===== src/rtl/invfact_pkg.sv =====
// invfact_pkg: shared constants, FSM state type and golden factorial for the inverse-factorial engine.
package invfact_pkg;
    localparam int WIDTH = 32;
    localparam int NW = 4;
    localparam int NMAX = 12;
    typedef enum logic {IDLE, CALC} state_t;
    // 0! is defined as 0 here so that value 0 maps to n=0 exactly.
    function automatic logic [63:0] fact_ref(input int unsigned k);
        logic [63:0] f;
        if (k == 0) return 64'd0;
        f = 64'd1;
        for (int unsigned i = 2; i <= k; i++) f = f * 64'(i);
        return f;
    endfunction
endpackage


===== src/rtl/fact_step.sv =====
// fact_step: widened next-factorial multiply and stop compare for one iteration.
module fact_step #(
    parameter int WIDTH = invfact_pkg::WIDTH,
    parameter int NW = invfact_pkg::NW,
    parameter int NMAX = invfact_pkg::NMAX
) (
    input  logic [WIDTH-1:0]    prod,
    input  logic [NW-1:0]       k,
    input  logic [WIDTH-1:0]    val,
    output logic [WIDTH+NW-1:0] nxt,
    output logic                stop
);
    // k+1 never exceeds NMAX+1, so WIDTH+NW bits hold the product without wrap.
    assign nxt = {{NW{1'b0}}, prod} * ((WIDTH+NW)'(k) + (WIDTH+NW)'(1));
    assign stop = (k == NW'(NMAX)) || (nxt > {{NW{1'b0}}, val});
endmodule


===== src/rtl/inv_factorial_seq.sv =====
// inv_factorial_seq: finds largest n with n! <= value, one multiply-compare step per clock.
module inv_factorial_seq #(
    parameter int WIDTH = invfact_pkg::WIDTH,
    parameter int NW = invfact_pkg::NW,
    parameter int NMAX = invfact_pkg::NMAX
) (
    input  logic             clk,
    input  logic             reset,
    input  logic             start,
    input  logic [WIDTH-1:0] value,
    output logic             busy,
    output logic             done,
    output logic [NW-1:0]    n,
    output logic             exact
);
    import invfact_pkg::*;

    state_t state, state_nxt;
    logic [WIDTH-1:0] prod, val;
    logic [NW-1:0] k;
    logic [WIDTH+NW-1:0] nxt;
    logic stop, accept, fin, adv;

    fact_step #(.WIDTH(WIDTH), .NW(NW), .NMAX(NMAX)) u_step (
        .prod(prod),
        .k(k),
        .val(val),
        .nxt(nxt),
        .stop(stop)
    );

    always_ff @(posedge clk) begin
        if (reset) state <= IDLE;
        else state <= state_nxt;
    end

    always_comb begin
        state_nxt = state;
        if (accept) state_nxt = CALC;
        else if (fin) state_nxt = IDLE;
    end

    always_comb begin
        busy = (state == CALC);
        accept = (state == IDLE) && start;
        fin = busy && ((val == '0) || stop);
        adv = busy && !fin;
    end

    always_ff @(posedge clk) begin
        if (reset) begin
            prod <= '0;
            val <= '0;
            k <= '0;
            done <= 1'b0;
            n <= '0;
            exact <= 1'b0;
        end else begin
            done <= fin;
            if (accept) begin
                val <= value;
                prod <= WIDTH'(1);
                k <= NW'(1);
            end else if (adv) begin
                prod <= nxt[WIDTH-1:0];
                k <= k + NW'(1);
            end
            if (fin) begin
                n <= (val == '0) ? '0 : k;
                exact <= (val == '0) ? 1'b1 : (prod == val);
            end
        end
    end
endmodule


===== config.mk =====
export PLATFORM = ihp-sg13g2
export DESIGN_NAME = inv_factorial_seq
export DESIGN_NICKNAME = d
export VERILOG_FILES = /design/src/rtl/invfact_pkg.sv /design/src/rtl/fact_step.sv /design/src/rtl/inv_factorial_seq.sv
export SDC_FILE = /design/constraint.sdc
export NUM_CORES = 1
export LEC_CHECK = 0
export BUFFER_PORTS_ARGS = -buffer_cell sg13g2_buf_4
export CAP_MARGIN = 30
export CORE_MARGIN = 17
export CORE_UTILIZATION = 55
export CTS_BUF_LIST = sg13g2_buf_2 sg13g2_buf_4 sg13g2_buf_8
export DETAILED_ROUTE_END_ITERATION = 12
export MAX_ROUTING_LAYER = Metal4
export PLACE_DENSITY = 0.78
export SLEW_MARGIN = 20
export SYNTH_ARGS = -nofsm -noshare
export SYNTH_HDL_FRONTEND = slang
export SYNTH_HIERARCHICAL = 1
export SYNTH_SLANG_ARGS = --single-unit

===== constraint.sdc =====
create_clock -name clk -period 9.2 [get_ports clk]
set_input_delay 0.46 -clock clk [delete_from_list [all_inputs] [get_ports clk]]
set_output_delay 0.46 -clock clk [all_outputs]
set_load 0.005 [all_outputs]

===== ihp-sg13g2_excerpts/config.mk =====
# Excerpt of ihp-sg13g2/config.mk
# The design's config.mk overrides what is set with ?=.
export DONT_USE_CELLS += \
sg13g2_lgcp_1 \
sg13g2_sighold \
sg13g2_slgcp_1 \
sg13g2_dfrbp_2
export MIN_ROUTING_LAYER    ?= Metal2
export MAX_ROUTING_LAYER    ?= Metal5

===== ihp-sg13g2_excerpts/tech.lef =====
# Excerpt of ihp-sg13g2/lef/sg13g2_tech.lef
LAYER Metal2
  TYPE ROUTING ;
  DIRECTION VERTICAL ;
  PITCH 0.48 ;
  WIDTH 0.20 ;
END Metal2
LAYER Metal3
  TYPE ROUTING ;
  DIRECTION HORIZONTAL ;
  PITCH 0.42 ;
  WIDTH 0.20 ;
END Metal3
LAYER Metal4
  TYPE ROUTING ;
  DIRECTION VERTICAL ;
  PITCH 0.48 ;
  WIDTH 0.20 ;
END Metal4
LAYER Metal5
  TYPE ROUTING ;
  DIRECTION HORIZONTAL ;
  PITCH 0.42 ;
  WIDTH 0.20 ;
END Metal5
# Excerpt of ihp-sg13g2/lef/sg13g2_stdcell.lef
SITE CoreSite
  CLASS CORE ;
  SIZE 0.48 BY 3.78 ;
END CoreSite

===== ihp-sg13g2_excerpts/setRC.tcl =====
# Excerpt of ihp-sg13g2/setRC.tcl
# Resistance in kohm and capacitance in pF, per um of wire. Final timing uses extracted values instead.
set_layer_rc -layer Metal2 -resistance 2.53519E-03 -capacitance 1.69121E-04
set_layer_rc -layer Metal3 -resistance 1.54329E-03 -capacitance 1.82832E-04
set_layer_rc -layer Metal4 -resistance 6.31424E-04 -capacitance 1.66454E-04
set_layer_rc -layer Metal5 -resistance 6.84051E-04 -capacitance 8.57431E-05
set_wire_rc -signal -resistance 2.07259E-03 -capacitance 1.73072E-04
set_wire_rc -clock -resistance 2.48603E-03 -capacitance 1.44812E-04

===== ihp-sg13g2_excerpts/cells.lib =====
/* An excerpt, not the whole library; the values are those that the flow read. It holds, for a
   selection of cell families, the type with the most total area after synthesis (run 1). Some cells
   of the worst setup path after synthesis (run 1) are included. Some of that path's arcs have their
   delay table, with only the index points near the path's slews and loads. Where several tables fit
   an arc's edges, the slowest sets its delay; tables that set no delay on this path are left out.
   Further tables are examples, with their first few index points only. Everything else is left out.
   */
/* ihp-sg13g2/lib/sg13g2_stdcell_typ_1p20V_25C.lib */
library (sg13g2_stdcell_typ_1p20V_25C) {
  delay_model : table_lookup;
  capacitive_load_unit (1,pf);
  leakage_power_unit : "1pW";
  time_unit : "1ns";
  voltage_unit : "1V";
  nom_temperature : 25;
  nom_voltage : 1.2;
  operating_conditions (sg13g2_stdcell_typ_1p20V_25C) {
    process : 1;
    temperature : 25;
    voltage : 1.2;
  }
  lu_table_template (TIMING_DELAY_7x7ds1) {
    variable_1 : input_net_transition;
    variable_2 : total_output_net_capacitance;
  }
  power_lut_template (passive_POWER_7x1ds1) {
    variable_1 : input_transition_time;
  }
  cell (sg13g2_a21oi_1) {
    area : 9.072;
    cell_leakage_power : 114.477;
    pin (Y) {
      direction : "output";
      function : "!((A1*A2)+B1)";
      max_capacitance : 0.3;
    }
    pin (A1) {
      direction : "input";
      capacitance : 0.00301392;
      rise_capacitance : 0.00298592;
      fall_capacitance : 0.00304192;
    }
    pin (A2) {
      direction : "input";
      capacitance : 0.00304949;
      rise_capacitance : 0.00309582;
      fall_capacitance : 0.00300316;
    }
    pin (B1) {
      direction : "input";
      capacitance : 0.00287829;
      rise_capacitance : 0.0029488;
      fall_capacitance : 0.00280779;
    }
  }
  cell (sg13g2_a221oi_1) {
    area : 14.5152;
    pin (Y) {
      direction : "output";
      function : "!((A1*A2)+(B1*B2)+C1)";
      max_capacitance : 0.3;
      timing () {
        related_pin : "B2";
        timing_sense : negative_unate;
        timing_type : combinational;
        when : "(A1 * !A2 * B1 * !C1)";
        cell_fall (TIMING_DELAY_7x7ds1) {
          index_1 ("0.0186, 0.0966");
          index_2 ("0.001, 0.0234, 0.039");
          values ( \
            "0.0498867, 0.144557, 0.208951", \
            "0.0800068, 0.18212, 0.247017" \
          );
        }
      }
    }
    pin (A1) {
      direction : "input";
      capacitance : 0.00296655;
      rise_capacitance : 0.00294125;
      fall_capacitance : 0.00299185;
    }
    pin (A2) {
      direction : "input";
      capacitance : 0.00300247;
      rise_capacitance : 0.00305076;
      fall_capacitance : 0.00295419;
    }
    pin (B1) {
      direction : "input";
      capacitance : 0.00292453;
      rise_capacitance : 0.00291621;
      fall_capacitance : 0.00293285;
    }
    pin (B2) {
      direction : "input";
      capacitance : 0.00302059;
      rise_capacitance : 0.00308525;
      fall_capacitance : 0.00295594;
    }
    pin (C1) {
      direction : "input";
      capacitance : 0.0028559;
      rise_capacitance : 0.00293337;
      fall_capacitance : 0.00277843;
    }
  }
  cell (sg13g2_and2_1) {
    area : 9.072;
    pin (X) {
      direction : "output";
      function : "(A*B)";
      max_capacitance : 0.3;
      timing () {
        related_pin : "B";
        timing_sense : positive_unate;
        timing_type : combinational;
        cell_rise (TIMING_DELAY_7x7ds1) {
          index_1 ("0.0186, 0.0966");
          index_2 ("0.001, 0.0234, 0.039");
          values ( \
            "0.0708644, 0.139707, 0.183297", \
            "0.101782, 0.171414, 0.21506" \
          );
        }
      }
    }
    pin (A) {
      direction : "input";
      capacitance : 0.00254256;
      rise_capacitance : 0.00254437;
      fall_capacitance : 0.00254074;
    }
    pin (B) {
      direction : "input";
      capacitance : 0.00253612;
      rise_capacitance : 0.0025895;
      fall_capacitance : 0.00248274;
    }
  }
  cell (sg13g2_buf_8) {
    area : 23.5872;
    pin (X) {
      direction : "output";
      function : "A";
      max_capacitance : 2.4;
      timing () {
        related_pin : "A";
        timing_sense : positive_unate;
        timing_type : combinational;
        cell_rise (TIMING_DELAY_7x7ds1) {
          index_1 ("0.0186, 0.0966");
          index_2 ("0.001, 0.1872");
          values ( \
            "0.0558704, 0.128711", \
            "0.0936785, 0.167695" \
          );
        }
      }
    }
    pin (A) {
      direction : "input";
      capacitance : 0.00856578;
      rise_capacitance : 0.00870885;
      fall_capacitance : 0.00842272;
    }
  }
  cell (sg13g2_dfrbpq_1) {
    area : 48.9888;
    cell_leakage_power : 510.516;
    pin (Q) {
      direction : "output";
      function : "IQ";
      max_capacitance : 0.3;
    }
    pin (CLK) {
      direction : "input";
      capacitance : 0.00276968;
      rise_capacitance : 0.00296935;
      fall_capacitance : 0.00253673;
      internal_power () {
        rise_power (passive_POWER_7x1ds1) {
          index_1 ("0.0186, 0.0966, 0.174");
          values ( \
            "0.0110468, 0.0106605, 0.0106869" \
          );
        }
      }
    }
    pin (D) {
      direction : "input";
      capacitance : 0.00141962;
      rise_capacitance : 0.00140953;
      fall_capacitance : 0.00142972;
    }
    pin (RESET_B) {
      direction : "input";
      capacitance : 0.00508666;
      rise_capacitance : 0.00509659;
      fall_capacitance : 0.00507838;
    }
    ff (IQ,IQN) {
      clear : "RESET_B'";
      clocked_on : "CLK";
      next_state : "D";
    }
  }
  cell (sg13g2_nand2_1) {
    area : 7.2576;
    cell_leakage_power : 81.2456;
    pin (Y) {
      direction : "output";
      function : "!(A*B)";
      max_capacitance : 0.3;
    }
    pin (A) {
      direction : "input";
      capacitance : 0.00288593;
      rise_capacitance : 0.00292764;
      fall_capacitance : 0.00284422;
    }
    pin (B) {
      direction : "input";
      capacitance : 0.00297812;
      rise_capacitance : 0.00309603;
      fall_capacitance : 0.0028602;
    }
  }
  cell (sg13g2_nand3b_1) {
    area : 12.7008;
    pin (Y) {
      direction : "output";
      function : "!(!A_N*B*C)";
      max_capacitance : 0.3;
      timing () {
        related_pin : "B";
        timing_sense : negative_unate;
        timing_type : combinational;
        cell_rise (TIMING_DELAY_7x7ds1) {
          index_1 ("0.0186, 0.0966");
          index_2 ("0.001, 0.0234, 0.039");
          values ( \
            "0.0291764, 0.0932452, 0.136665", \
            "0.0570372, 0.136611, 0.18119" \
          );
        }
      }
    }
    pin (A_N) {
      direction : "input";
      capacitance : 0.00222256;
      rise_capacitance : 0.00225252;
      fall_capacitance : 0.00219259;
    }
    pin (B) {
      direction : "input";
      capacitance : 0.00297309;
      rise_capacitance : 0.00307879;
      fall_capacitance : 0.00286738;
    }
    pin (C) {
      direction : "input";
      capacitance : 0.00298984;
      rise_capacitance : 0.00311115;
      fall_capacitance : 0.00286853;
    }
  }
  cell (sg13g2_nor2_1) {
    area : 7.2576;
    pin (Y) {
      direction : "output";
      function : "!(A+B)";
      max_capacitance : 0.3;
      timing () {
        related_pin : "B";
        timing_sense : negative_unate;
        timing_type : combinational;
        cell_rise (TIMING_DELAY_7x7ds1) {
          index_1 ("0.0186, 0.0966, 0.174");
          index_2 ("0.001, 0.0234, 0.039");
          values ( \
            "0.0354437, 0.167884, 0.257977", \
            "0.0583183, 0.203188, 0.293381", \
            "0.0706742, 0.236449, 0.327929" \
          );
        }
      }
    }
    pin (A) {
      direction : "input";
      capacitance : 0.00304068;
      rise_capacitance : 0.00301218;
      fall_capacitance : 0.00306918;
    }
    pin (B) {
      direction : "input";
      capacitance : 0.00291906;
      rise_capacitance : 0.00299277;
      fall_capacitance : 0.00284534;
    }
  }
  cell (sg13g2_o21ai_1) {
    area : 9.072;
    cell_leakage_power : 126.64;
    pin (Y) {
      direction : "output";
      function : "!((A1+A2)*B1)";
      max_capacitance : 0.3;
      timing () {
        related_pin : "A2";
        timing_sense : negative_unate;
        timing_type : combinational;
        cell_fall (TIMING_DELAY_7x7ds1) {
          index_1 ("0.0186, 0.0966");
          index_2 ("0.001, 0.0234");
          values ( \
            "0.0393224, 0.133673", \
            "0.0625656, 0.168741" \
          );
        }
      }
    }
    pin (A1) {
      direction : "input";
      capacitance : 0.00337155;
      rise_capacitance : 0.00346418;
      fall_capacitance : 0.00327892;
    }
    pin (A2) {
      direction : "input";
      capacitance : 0.0033406;
      rise_capacitance : 0.00352754;
      fall_capacitance : 0.00315366;
    }
    pin (B1) {
      direction : "input";
      capacitance : 0.00320963;
      rise_capacitance : 0.00329962;
      fall_capacitance : 0.00311964;
    }
  }
  cell (sg13g2_or3_2) {
    area : 14.5152;
    pin (X) {
      direction : "output";
      function : "(A+B+C)";
      max_capacitance : 0.6;
      timing () {
        related_pin : "B";
        timing_sense : positive_unate;
        timing_type : combinational;
        cell_fall (TIMING_DELAY_7x7ds1) {
          index_1 ("0.0186, 0.0966");
          index_2 ("0.001, 0.0468");
          values ( \
            "0.162252, 0.253196", \
            "0.19095, 0.282222" \
          );
        }
      }
    }
    pin (A) {
      direction : "input";
      capacitance : 0.00258569;
      rise_capacitance : 0.00259398;
      fall_capacitance : 0.00257739;
    }
    pin (B) {
      direction : "input";
      capacitance : 0.00252154;
      rise_capacitance : 0.00255633;
      fall_capacitance : 0.00248675;
    }
    pin (C) {
      direction : "input";
      capacitance : 0.00239671;
      rise_capacitance : 0.002495;
      fall_capacitance : 0.00229842;
    }
  }
  cell (sg13g2_xnor2_1) {
    area : 14.5152;
    cell_leakage_power : 194.767;
    pin (Y) {
      direction : "output";
      function : "!(A^B)";
      max_capacitance : 0.3;
    }
    pin (A) {
      direction : "input";
      capacitance : 0.00562179;
      rise_capacitance : 0.00565498;
      fall_capacitance : 0.0055886;
    }
    pin (B) {
      direction : "input";
      capacitance : 0.00508831;
      rise_capacitance : 0.00510961;
      fall_capacitance : 0.00506701;
    }
  }
}

=== Use of the excerpt's cells after synthesis (run 1) ===
{| class="wikitable"
|+ Cells by type
! cell !! number !! area (um^2)
|-
| dfrbpq_1 || 75 || 3674.2
|-
| xnor2_1 || 167 || 2424.0
|-
| nand2_1 || 290 || 2104.7
|-
| a21oi_1 || 185 || 1678.3
|-
| o21ai_1 || 151 || 1369.9
|-
| nor2_1 || 132 || 958.0
|-
| a221oi_1 || 62 || 899.9
|-
| and2_1 || 65 || 589.7
|-
| buf_8 || 25 || 589.7
|-
| nand3b_1 || 12 || 152.4
|-
| or3_2 || 3 || 43.5
|-
| types not in the excerpt (31) || 861 || 9294.3
|-
| total || 2028 || 23778.7
|}

=== Cell delays on the worst setup path before layout (run 1) ===
Ideal clock, no wire load.

* Kind: register -> register
* Clock arrival at the launching flip-flop: 0.0000 ns

{| class="wikitable"
|+ Arc by arc
! cell !! arc !! transitions !! input slew (ns) !! fanout !! output load (pF) !! arc delay (ns) !! output arrival (ns)
|-
| dfrbpq_1 || CLK to Q || rise to rise || 0.0000 || 7 || 0.0351 || 0.2450 || 0.2450
|-
| buf_16 || A to X || rise to rise || 0.1500 || 9 || 0.0307 || 0.1166 || 0.3615
|-
| and3_2 || A to X || rise to rise || 0.0279 || 1 || 0.0087 || 0.1311 || 0.4926
|-
| buf_8 || A to X || rise to rise || 0.0447 || 2 || 0.0224 || 0.0770 || 0.5696
|-
| buf_16 || A to X || rise to rise || 0.0259 || 10 || 0.0632 || 0.0718 || 0.6414
|-
| mux2_2 || S to X || rise to fall || 0.0299 || 1 || 0.0084 || 0.1775 || 0.8189
|-
| buf_8 || A to X || fall to fall || 0.0449 || 10 || 0.0310 || 0.0862 || 0.9051
|-
| a21o_1 || A2 to X || fall to fall || 0.0280 || 1 || 0.0029 || 0.1099 || 1.0150
|-
| a221oi_1 || B1 to Y || fall to rise || 0.0282 || 1 || 0.0027 || 0.1136 || 1.1286
|-
| buf_2 || A to X || rise to rise || 0.1048 || 4 || 0.0125 || 0.1140 || 1.2427
|-
| or3_2 || A to X || rise to rise || 0.0406 || 1 || 0.0087 || 0.0992 || 1.3419
|-
| buf_8 || A to X || rise to rise || 0.0358 || 7 || 0.0211 || 0.0721 || 1.4140
|-
| [14 not listed] || -- || -- || -- || -- || -- || -- || --
|-
| nor2_1 || B to Y || fall to rise || 0.1132 || 1 || 0.0035 || 0.0778 || 3.2612
|-
| o21ai_1 || A2 to Y || rise to fall || 0.0654 || 2 || 0.0057 || 0.0747 || 3.3359
|-
| nand3b_1 || B to Y || fall to rise || 0.0599 || 1 || 0.0026 || 0.0491 || 3.3849
|-
| and2_1 || B to X || rise to rise || 0.0460 || 1 || 0.0031 || 0.0881 || 3.4731
|-
| a221oi_1 || B2 to Y || rise to fall || 0.0275 || 1 || 0.0024 || 0.0593 || 3.5324
|-
| or4_1 || C to X || fall to fall || 0.0733 || 3 || 0.0106 || 0.2214 || 3.7538
|-
| nand2b_1 || A_N to Y || fall to fall || 0.0662 || 2 || 0.0082 || 0.1133 || 3.8672
|-
| a21o_2 || B1 to X || fall to fall || 0.0671 || 1 || 0.0084 || 0.1496 || 4.0167
|-
| buf_8 || A to X || fall to fall || 0.0392 || 3 || 0.0336 || 0.0844 || 4.1011
|-
| buf_16 || A to X || fall to fall || 0.0287 || 10 || 0.0429 || 0.0754 || 4.1765
|-
| or3_2 || B to X || fall to fall || 0.0243 || 1 || 0.0030 || 0.1683 || 4.3448
|-
| a21oi_1 || A2 to Y || fall to rise || 0.0412 || 1 || 0.0014 || 0.0655 || 4.4103
|}

* Arrival: 4.4103 ns
* Data required time: 9.0738 ns
* Setup slack: 4.6635 ns

==> flow_summary.yaml, run 1 <==
logic_synthesis:
  syn_area_per_cell_um2: 11.73
  synth_cell_types: 42
  yosysSeqAreaShare: 0.1545
  synth_flop_cell: "dfrbpq_1"
  ys_warn_count: 4
  synthCells: 2028
  ys_ff_latch: 75
  netlist_area_mm2: 0.02378
detailed_routing:
  avgRoutedWirePerCell_um: 24.12
  routed_wl_mm: 49.81
  detail_route.first_pass.iterations: 5
  drtIter0Drc: 943
  drc: 0
  dr_total_vias: 13880
  ant_nets: 0
  viasPerCell: 6.723
sta:
  rsz0062_at_grt: "false"
  max_freq_ghz: 0.1655
  final-max-slew-violation-count: 0
  hold_violations: 0
  fin_setup_tns_ps: 0
  slew_headroom: 0.8224
  setup_ws_ps: 3157
  min_period_over_period: 0.6569
  period_minus_slack_ps: 6043
  drv_fanout: 1
  setup_violations: 0
  skew_ps: 4.178
  tightestPinTransition_ps: 445.4
  holdWs_ps: 312.3
layout:
  final_util: 0.5592
  antenna_cells: 0
  nets: 2097
  syn_to_final_growth_pct: -0.4656
  drive_above_1_share: 0.05327
pwr:
  pwr_density_cell_mw_per_mm2: 33.76
  intPower_mw: 0.6268
  leakage_nw: 1246
  p_comb_frac: 0.126
  peakVddDrop_mv: 1.720
  switching_share: 0.2140
  total_power_mw: 0.7990
  p_seq_frac: 0.585
  p_clk_frac: 0.289
  p_sw_mw: 0.1710
worst_setup_path:
  cp.arrival_ps: 6140
  cp_max_fo: 8
  cp_top_family: "compound AO/OA/AOI/OAI gates"
  cp-end-kind: "flip-flop"
  cp_common_cell: "buf_1"
  critPathRequiredTime_ps: 9300
  slowest_delay_ps: 390
  cp_slowest_cell: "a221oi_1"
  crit_path_start_kind: "flip-flop"
  path_class: "reg2reg"
  crit_buf_inv: 5
placement:
  place_congestion: 0.6576
  pre_cts_slack_ps: 3222
  io_buffers: 41
  hpwl_mm: 40.99
clock_network:
  cts_max_path_buffers: 2
  ctsHtreeMaxLevel: 4
  clock_latency_ps: 230
  postCtsResizedCells: 0
  postCtsSetupBuffers: 0
  clockRootBuffer: "buf_8"
  cts_tree: "built"
  cts_hold_buf: 0
  clock_sinks: 75
  cts_made_buffers: 17
  clk_pin_slew_ps: 30
global_routing:
  antenna_found_initial: 0
  grt_max_degree: 17
  grt-ovfl-total: 0
  grt_pass1_vias: 12910
  grt.total_usage: 0.1527
  grt_first_pass_wirelength_mm: 79.52
floorplanning:
  die-area_mm2: 0.05853
  taps: 0
  ios: 42
  core_mm2: 0.04233
  initial_core_util: 0.5618
  num_rows: 54
  die_h_um: 241.9
  die_w_um: 241.9
flow_run:
  maxCapViolations: 0
run_status:
  violations: "fanout limit"
  status: "complete, but fails checks"
min_path:
  worstHoldPathType: "reg2reg"
## layout make-up
type | instances | area [um^2]
Clock buffer | 17 | 401.0
Inverter | 89 | 484.4
Multi-Input combinational cell | 1631 | 16980
Sequential cell | 75 | 3674
Fill cell | 2500 | 18660
Clock inverter | 5 | 27.22
Timing Repair Buffer | 173 | 1553
Tie cell | 75 | 544.3
## placed cells by master (no fill, tap or decap), drive strengths merged
| master | n |
|---|---|
| mux2 | 53 |
| or4 | 6 |
| a22oi | 22 |
| tiehi | 75 |
| nor2 | 136 |
| nand2b | 39 |
| a21oi | 199 |
| buf | 190 |
| and4 | 16 |
| o21ai | 151 |
| xnor2 | 167 |
| nand3 | 71 |
| or3 | 17 |
| nand4 | 39 |
| a221oi | 62 |
| and2 | 65 |
| a21o | 80 |
| nor2b | 21 |
| nand3b | 12 |
| dfrbpq | 75 |
| inv | 94 |
| nor4 | 25 |
| nand2 | 300 |
| xor2 | 36 |
| nor3 | 63 |
| and3 | 31 |
| or2 | 20 |
## per-layer routing
layer | global-route usage | part of all wire | vias to the layer above | wire length (um)
Metal4 | 0.005593 | 0.063 | 0 | 3116
Metal1 | - | - | 6964 | -
Metal2 | 0.2744 | 0.50 | 6323 | 24900
Metal3 | 0.1727 | 0.44 | 595 | 21790
Metal5 | - | 0 | - | 0
## power by group through the flow
stage | Combinational (mW) | Clock, mW | Sequential, mW
finish | 0.101 | 0.231 | 0.467
detailed placement | 0.0984 | 0 | 0.471
global placement | 0.0971 | 0 | 0.471
floorplan | 0.0796 | 0 | 0.466
CTS | 0.0989 | 0.232 | 0.467
global route | 0.111 | 0.244 | 0.468
## cells by family after synthesis
logic type	after synthesis	synth area share
AOI/OAI and AO/OA	514	0.2275
buffers and inverters	321	0.1309
DFF	75	0.1545
and+or+nand+nor	861	0.3223
xor gates and xnor gates	203	0.1239
other	1	0.0003052
muxes	53	0.04052
## synthesized netlist by cell type, types with 9 or more instances
cell / n / area (um^2)
nand2_1: 290 / 2105
a21oi_1: 185 / 1678
xnor2_1: 167 / 2424
o21ai_1: 151 / 1370
nor2_1: 132 / 958.0
buf_1: 123 / 892.7
inv_1: 89 / 484.4
a21o_1: 78 / 990.7
dfrbpq_1: 75 / 3674
nand3_1: 71 / 644.1
and2_1: 65 / 589.7
a221oi_1: 62 / 899.9
nor3_1: 60 / 544.3
buf_2: 53 / 480.8
mux2_1: 52 / 943.5
nand4_1: 39 / 424.6
nand2b_1: 37 / 335.7
xor2_1: 36 / 522.5
and3_1: 29 / 368.3
buf_8: 25 / 589.7
buf_4: 24 / 348.4
a22oi_1: 22 / 238.7
nor2b_1: 21 / 190.5
or2_1: 20 / 181.4
nor4_1: 16 / 174.2
a21oi_2: 14 / 203.2
and4_1: 14 / 203.2
or3_1: 14 / 177.8
nand3b_1: 12 / 152.4
nand2_2: 10 / 108.9
nor4_2: 9 / 196.0
## per-stage QoR
stage	area, um^2	std cells
3_3_place_gp	23240	2043
6_report	23670	2065
2_1_floorplan	24320	2102
4_1_cts	23670	2065
3_5_place_dp	23240	2043
5_1_grt	23670	2065
## worst register-to-register path, delay by kind of cell, from the launching register on
family / cells / stage delay [ps]
and+or+nand+nor: 13 / 1950
xor gates and xnor gates: 2 / 310
muxes: 1 / 250
AOI/OAI and AO/OA: 11 / 2230
DFF: 1 / 240
buffers and inverters: 5 / 910
## sequential cells by signal, indices dropped and copies added, names as in the netlist
name,flops
busy,1
done,1
exact,1
k,4
n,4
prod,32
val,32
## worst paths after layout
check | slack (ps) | depth (start not counted) | from | end
max | 3160 | 32 | k[2] | prod[10]
min | 310 | 2 | n[0] | n[0]
max reg2reg | 3160 | 32 | k[2] | prod[10]
min reg2reg | 310 | 2 | n[0] | n[0]
Note: power is estimated with default switching activity, not from simulation.
==> inputs of run 2 (changes only) <==
Settings changed: ABC_AREA set to 1, PLACE_DENSITY 0.78 to 0.79.
Clock period 9.2 ns to 5.6 ns, I/O delays scaled along.
==> run 2 against run 1 <==
- the run still ends with fanout limit unresolved
- clock power is 61% higher
- routed wire length is 36% lower
- register-to-register slack worse by 2400 ps
- critical path depth is 14 higher
- sequential share of layout area is 4.8 points higher
- utilization is 5.5 points higher
- non-clock buffer count is 82 lower
- maximum frequency is 24% higher
- largest power group unchanged
==> flow_summary.yaml, run 2 <==
layout:
  nets: 1674
  drive_above_1_share: 0.08222
  reg.largest.list: "prod x32, val x32"
  most-common-layout-cells: "inv_1 (239), nand2_1 (225), nor2_1 (173)"
  syn_to_final_growth_pct: 8.915
  final_util: 0.6139
  fill_cells: 1687
  mostFrequentLayoutCell: "inv_1"
  antenna_cells: 0
worst_setup_path:
  slowest_delay_ps: 280
  crit_path_start_kind: "flip-flop"
  cp_max_fo: 7
  critPathRequiredTime_ps: 5710
  cp-end-kind: "flip-flop"
  path_class: "reg2reg"
  cp_top_family: "simple AND/OR/NAND/NOR gates"
  cp_common_cell: "nand2_2"
  crit_buf_inv: 6
  cp.arrival_ps: 5000
  cp_slowest_cell: "dfrbpq_1"
sta:
  max_freq_ghz: 0.2045
  slew_headroom: 0.8735
  hold_violations: 0
  setup_violations: 0
  fin_setup_tns_ps: 0
  skew_ps: 3.966
  tightestPinTransition_ps: 317.1
  rsz0062_at_grt: "false"
  drv_fanout: 1
  final-max-slew-violation-count: 0
  period_minus_slack_ps: 4891
  min_period_over_period: 0.8734
logic_synthesis:
  netlist_area_mm2: 0.01657
  ys_warn_count: 4
  synthCells: 1492
  syn_area_per_cell_um2: 11.10
floorplanning:
  core_mm2: 0.02939
  initial_core_util: 0.5636
  taps: 0
  num_rows: 45
  ios: 42
  die_w_um: 207.6
  die-area_mm2: 0.04308
  die_h_um: 207.6
pwr:
  leakage_nw: 777.2
  p_clk_frac: 0.204
  peakVddDrop_mv: 3.148
  p_sw_mw: 0.5733
  intPower_mw: 1.246
  p_comb_frac: 0.311
  pwr_density_cell_mw_per_mm2: 100.9
  p_seq_frac: 0.485
  switching_share: 0.3150
run_status:
  status: "complete, but fails checks"
  violations: "fanout limit"
global_routing:
  grt_pass1_vias: 8942
  grt_max_degree: 17
  grt-ovfl-total: 0
  antenna_found_initial: 0
  grt.total_usage: 0.1385
  grt_first_pass_wirelength_mm: 51.80
flow_run:
  maxCapViolations: 0
placement:
  hpwl_mm: 26.92
  place_congestion: 0.6625
  io_buffers: 41
clock_network:
  postCtsSetupBuffers: 0
  clk_pin_slew_ps: 30
  clock_latency_ps: 230
  cts_tree: "built"
  cts_max_path_buffers: 2
  cts_hold_buf: 0
  ctsHtreeMaxLevel: 4
  clockRootBuffer: "buf_8"
  clock_sinks: 75
  cts_made_buffers: 17
detailed_routing:
  avgRoutedWirePerCell_um: 19.41
  ant_nets: 0
  drtIter0Drc: 452
  dr_total_vias: 9035
  detail_route.first_pass.iterations: 6
  viasPerCell: 5.502
  routed_wl_mm: 31.87
  drc: 0
min_path:
  worstHoldPathType: "in2reg"
## run 2: per-stage QoR
stage / hold WS, ps / instance area, um^2 / setup slack, ps / instances / power (mW)
floorplan: 286.8 / 17100 / 1738 / 1566 / 1.311
finish: 205.3 / 18040 / 708.9 / 1642 / 1.820
global route: 187.6 / 18040 / 70.52 / 1642 / 1.919
detailed placement: 293.9 / 17610 / 656.6 / 1620 / 1.442
CTS: 190.8 / 18040 / 638.3 / 1642 / 1.815
global placement: 292.2 / 17610 / 785.8 / 1620 / 1.428
## run 2: area by class of cell
type	count	area [um^2]	share of cell area
inverter	238	1310	0.07260
sequential	75	3674	0.2036
timing repair buffer	91	958.0	0.05309
tie	75	544.3	0.03017
clock inverter	5	27.22	0.001508
clock buffer	17	401.0	0.02222
multi-input combinational	1141	11130	0.6168
## run 2: power groups by stage
stage          sequential, mW  clock, mW  combinational (mW)
2_1_floorplan           0.859          0               0.452
3_3_place_gp            0.886          0               0.541
3_5_place_dp            0.888          0               0.554
4_1_cts                 0.882      0.375               0.559
5_1_grt                 0.891      0.396               0.632
6_report                0.882      0.372               0.566
## run 2: worst register-to-register path: cells and delay by family (launching register included)
family                    cells  stage delay [ps]
DFF                           1              280
AOI/OAI and AO/OA             3              280
and+or+nand+nor              31             2540
xor gates and xnor gates      6              940
buffers and inverters         6              710
## run 2: metal layers
layer / vias to the layer above / track usage / wire length, um / share of wire
Metal2: 3869 / 0.2294 / 15690 / 0.49
Metal3: 234 / 0.1741 / 14840 / 0.47
Metal5: - / - / 0 / 0
Metal1: 4932 / - / - / -
Metal4: 0 / 0.002569 / 1353 / 0.042
## run 2: final timing paths
path	depth (start not counted)	slack [ps]	endpoint	start
max	46	710	prod[13]	k[1]
min	2	210	n[2]	reset
max reg2reg	46	710	prod[13]	k[1]
min reg2reg	2	300	n[2]	n[2]
## run 2: repair_timing
item,in CTS,in global routing
hold endpoints to repair,0,0
endpoints found under the setup margin,0,8
gates resized for setup,0,1
==> inputs of run 3 (changes only) <==
Settings changed: PLACE_DENSITY 0.79 to 0.83.
Clock period 5.6 ns to 5.5 ns, I/O delays scaled along.
==> run 3 against run 2 <==
- the flow still finishes with violations (fanout limit)
- sequential share of layout area is essentially flat
- register-to-register slack lost 170 ps
- clock skew grew 5.2 ps
- sequential power grew 2%
- total power grew 1.5%
- critical path depth grew 8
- first-iteration DRC count grew 0.22%
- final cell count is essentially flat
- clock power grew 2%
- largest cell class unchanged
- largest power group unchanged
==> flow_summary.yaml, run 3 (synthesized netlist as in run 2, its figures left out) <==
layout:
  reg.largest.list: "prod x32, val x32"
  syn_to_final_growth_pct: 8.871
  regArea_mm2: 0.003674
  antenna_cells: 0
  most-common-layout-cells: "inv_1 (239), nand2_1 (226), nor2_1 (173)"
  final_cell_area_mm2: 0.01804
  mostFrequentLayoutCell: "inv_1"
  fill_cells: 1702
  nets: 1673
  multiInputGateArea_mm2: 0.01113
  drive_above_1_share: 0.08288
pwr:
  pwr_density_cell_mw_per_mm2: 102.5
  leakage_nw: 775.6
  peakVddDrop_mv: 2.516
sta:
  holdWs_ps: 186.0
  fin_setup_tns_ps: 0
  hold_violations: 0
  setup_ws_ps: 539.1
  rsz0062_at_grt: "false"
  skew_ps: 9.189
  period_minus_slack_ps: 4961
  slew_headroom: 0.8340
  tightestPinTransition_ps: 416.1
  setup_violations: 0
  max_freq_ghz: 0.2016
  min_period_over_period: 0.9020
  final-max-slew-violation-count: 0
  drv_fanout: 1
worst_setup_path:
  cp_common_cell: "nand2_2"
  slowest_delay_ps: 260
  cp_max_fo: 8
  crit_buf_inv: 5
  cp.arrival_ps: 5070
  cp_top_family: "simple AND/OR/NAND/NOR gates"
  path_class: "reg2reg"
  cp-end-kind: "flip-flop"
  crit_path_start_kind: "flip-flop"
  critPathRequiredTime_ps: 5610
  cp_slowest_cell: "dfrbpq_1"
detailed_routing:
  routed_wl_mm: 32.02
  detail_route.first_pass.iterations: 7
  dr_total_vias: 9240
  wl_metal3_mm: 13.96
  viasPerCell: 5.631
  drtIter0Drc: 453
  avgRoutedWirePerCell_um: 19.51
  metal4WireLength_mm: 1.590
  drt-metal2-wl_mm: 16.46
  ant_nets: 0
  drc: 0
run_status:
  status: "complete, but fails checks"
  violations: "fanout limit"
clock_network:
  cts_hold_buf: 0
  cts_made_buffers: 17
  clock_latency_ps: 230
  clockRootBuffer: "buf_8"
  postCtsSetupBuffers: 0
  ctsHtreeMaxLevel: 4
  cts_tree: "built"
  cts_max_path_buffers: 2
  postCtsResizedCells: 0
  clock_sinks: 75
  clk_pin_slew_ps: 30
placement:
  place_area_mm2: 0.01761
  hpwl_mm: 26.91
  place_congestion: 0.6471
  io_buffers: 41
  pre_cts_slack_ps: 614.5
global_routing:
  grt_max_degree: 17
  grt_pass1_vias: 8973
  grt_first_pass_wirelength_mm: 52.06
  grt.total_usage: 0.1379
  antenna_found_initial: 0
  grt-ovfl-total: 0
floorplanning:
  die_h_um: 207.6
  die_w_um: 207.6
  num_rows: 45
  ios: 42
  core_mm2: 0.02939
  taps: 0
  die-area_mm2: 0.04308
  initial_core_util: 0.5636
flow_run:
  maxCapViolations: 0
min_path:
  worstHoldPathType: "in2reg"
-- run 3: cell types whose count changed in the layout (fill, tap and decap cells not counted), sizes merged --
| cell | delta |
|---|---|
| buf | -1 |
-- run 3: final timing paths --
kind	depth (start not counted)	slack, ps	start	to
max	54	540	k[0]	prod[9]
min	2	190	reset	busy
max reg2reg	54	540	k[0]	prod[9]
min reg2reg	2	310	n[2]	n[2]
-- run 3: cell type report --
class | count | share of cell area
Clock buffer | 17 | 0.02223
Clock inverter | 5 | 0.001509
Inverter | 238 | 0.07263
Multi-Input combinational cell | 1141 | 0.6168
Sequential cell | 75 | 0.2037
Tie cell | 75 | 0.03018
Timing Repair Buffer | 90 | 0.05291
-- run 3: layer usage --
layer,vias up,share of wire,track usage
Metal5,-,0,-
Metal4,0,0.050,0
Metal3,297,0.44,0.1608
Metal2,4012,0.51,0.2466
Metal1,4931,-,-
-- run 3: power breakdown --
part	switching, mW	internal, mW
clock	0.153	0.227
sequential	0.0739	0.826
combinational	0.351	0.215
total	0.578	1.27
-- run 3: through the flow --
| stage | cells | power (mW) | util |
|---|---|---|---|
| 2_1_floorplan | 1566 | 1.334 | - |
| 3_3_place_gp | 1619 | 1.448 | 0.5990 |
| 3_5_place_dp | 1619 | 1.462 | 0.5990 |
| 4_1_cts | 1641 | 1.844 | 0.6136 |
| 5_1_grt | 1641 | 1.946 | 0.6136 |
| 6_report | 1641 | 1.848 | 0.6136 |
-- run 3: worst reg2reg max path, delay by kind of cell (launching register included) --
kind                   cells  stage delay, ps
XOR/XNOR                   1             200
flip-flops                 1             260
buffers and inverters      5             620
AO/OA/AOI/OAI              3             250
AND/OR/NAND/NOR           45            3540
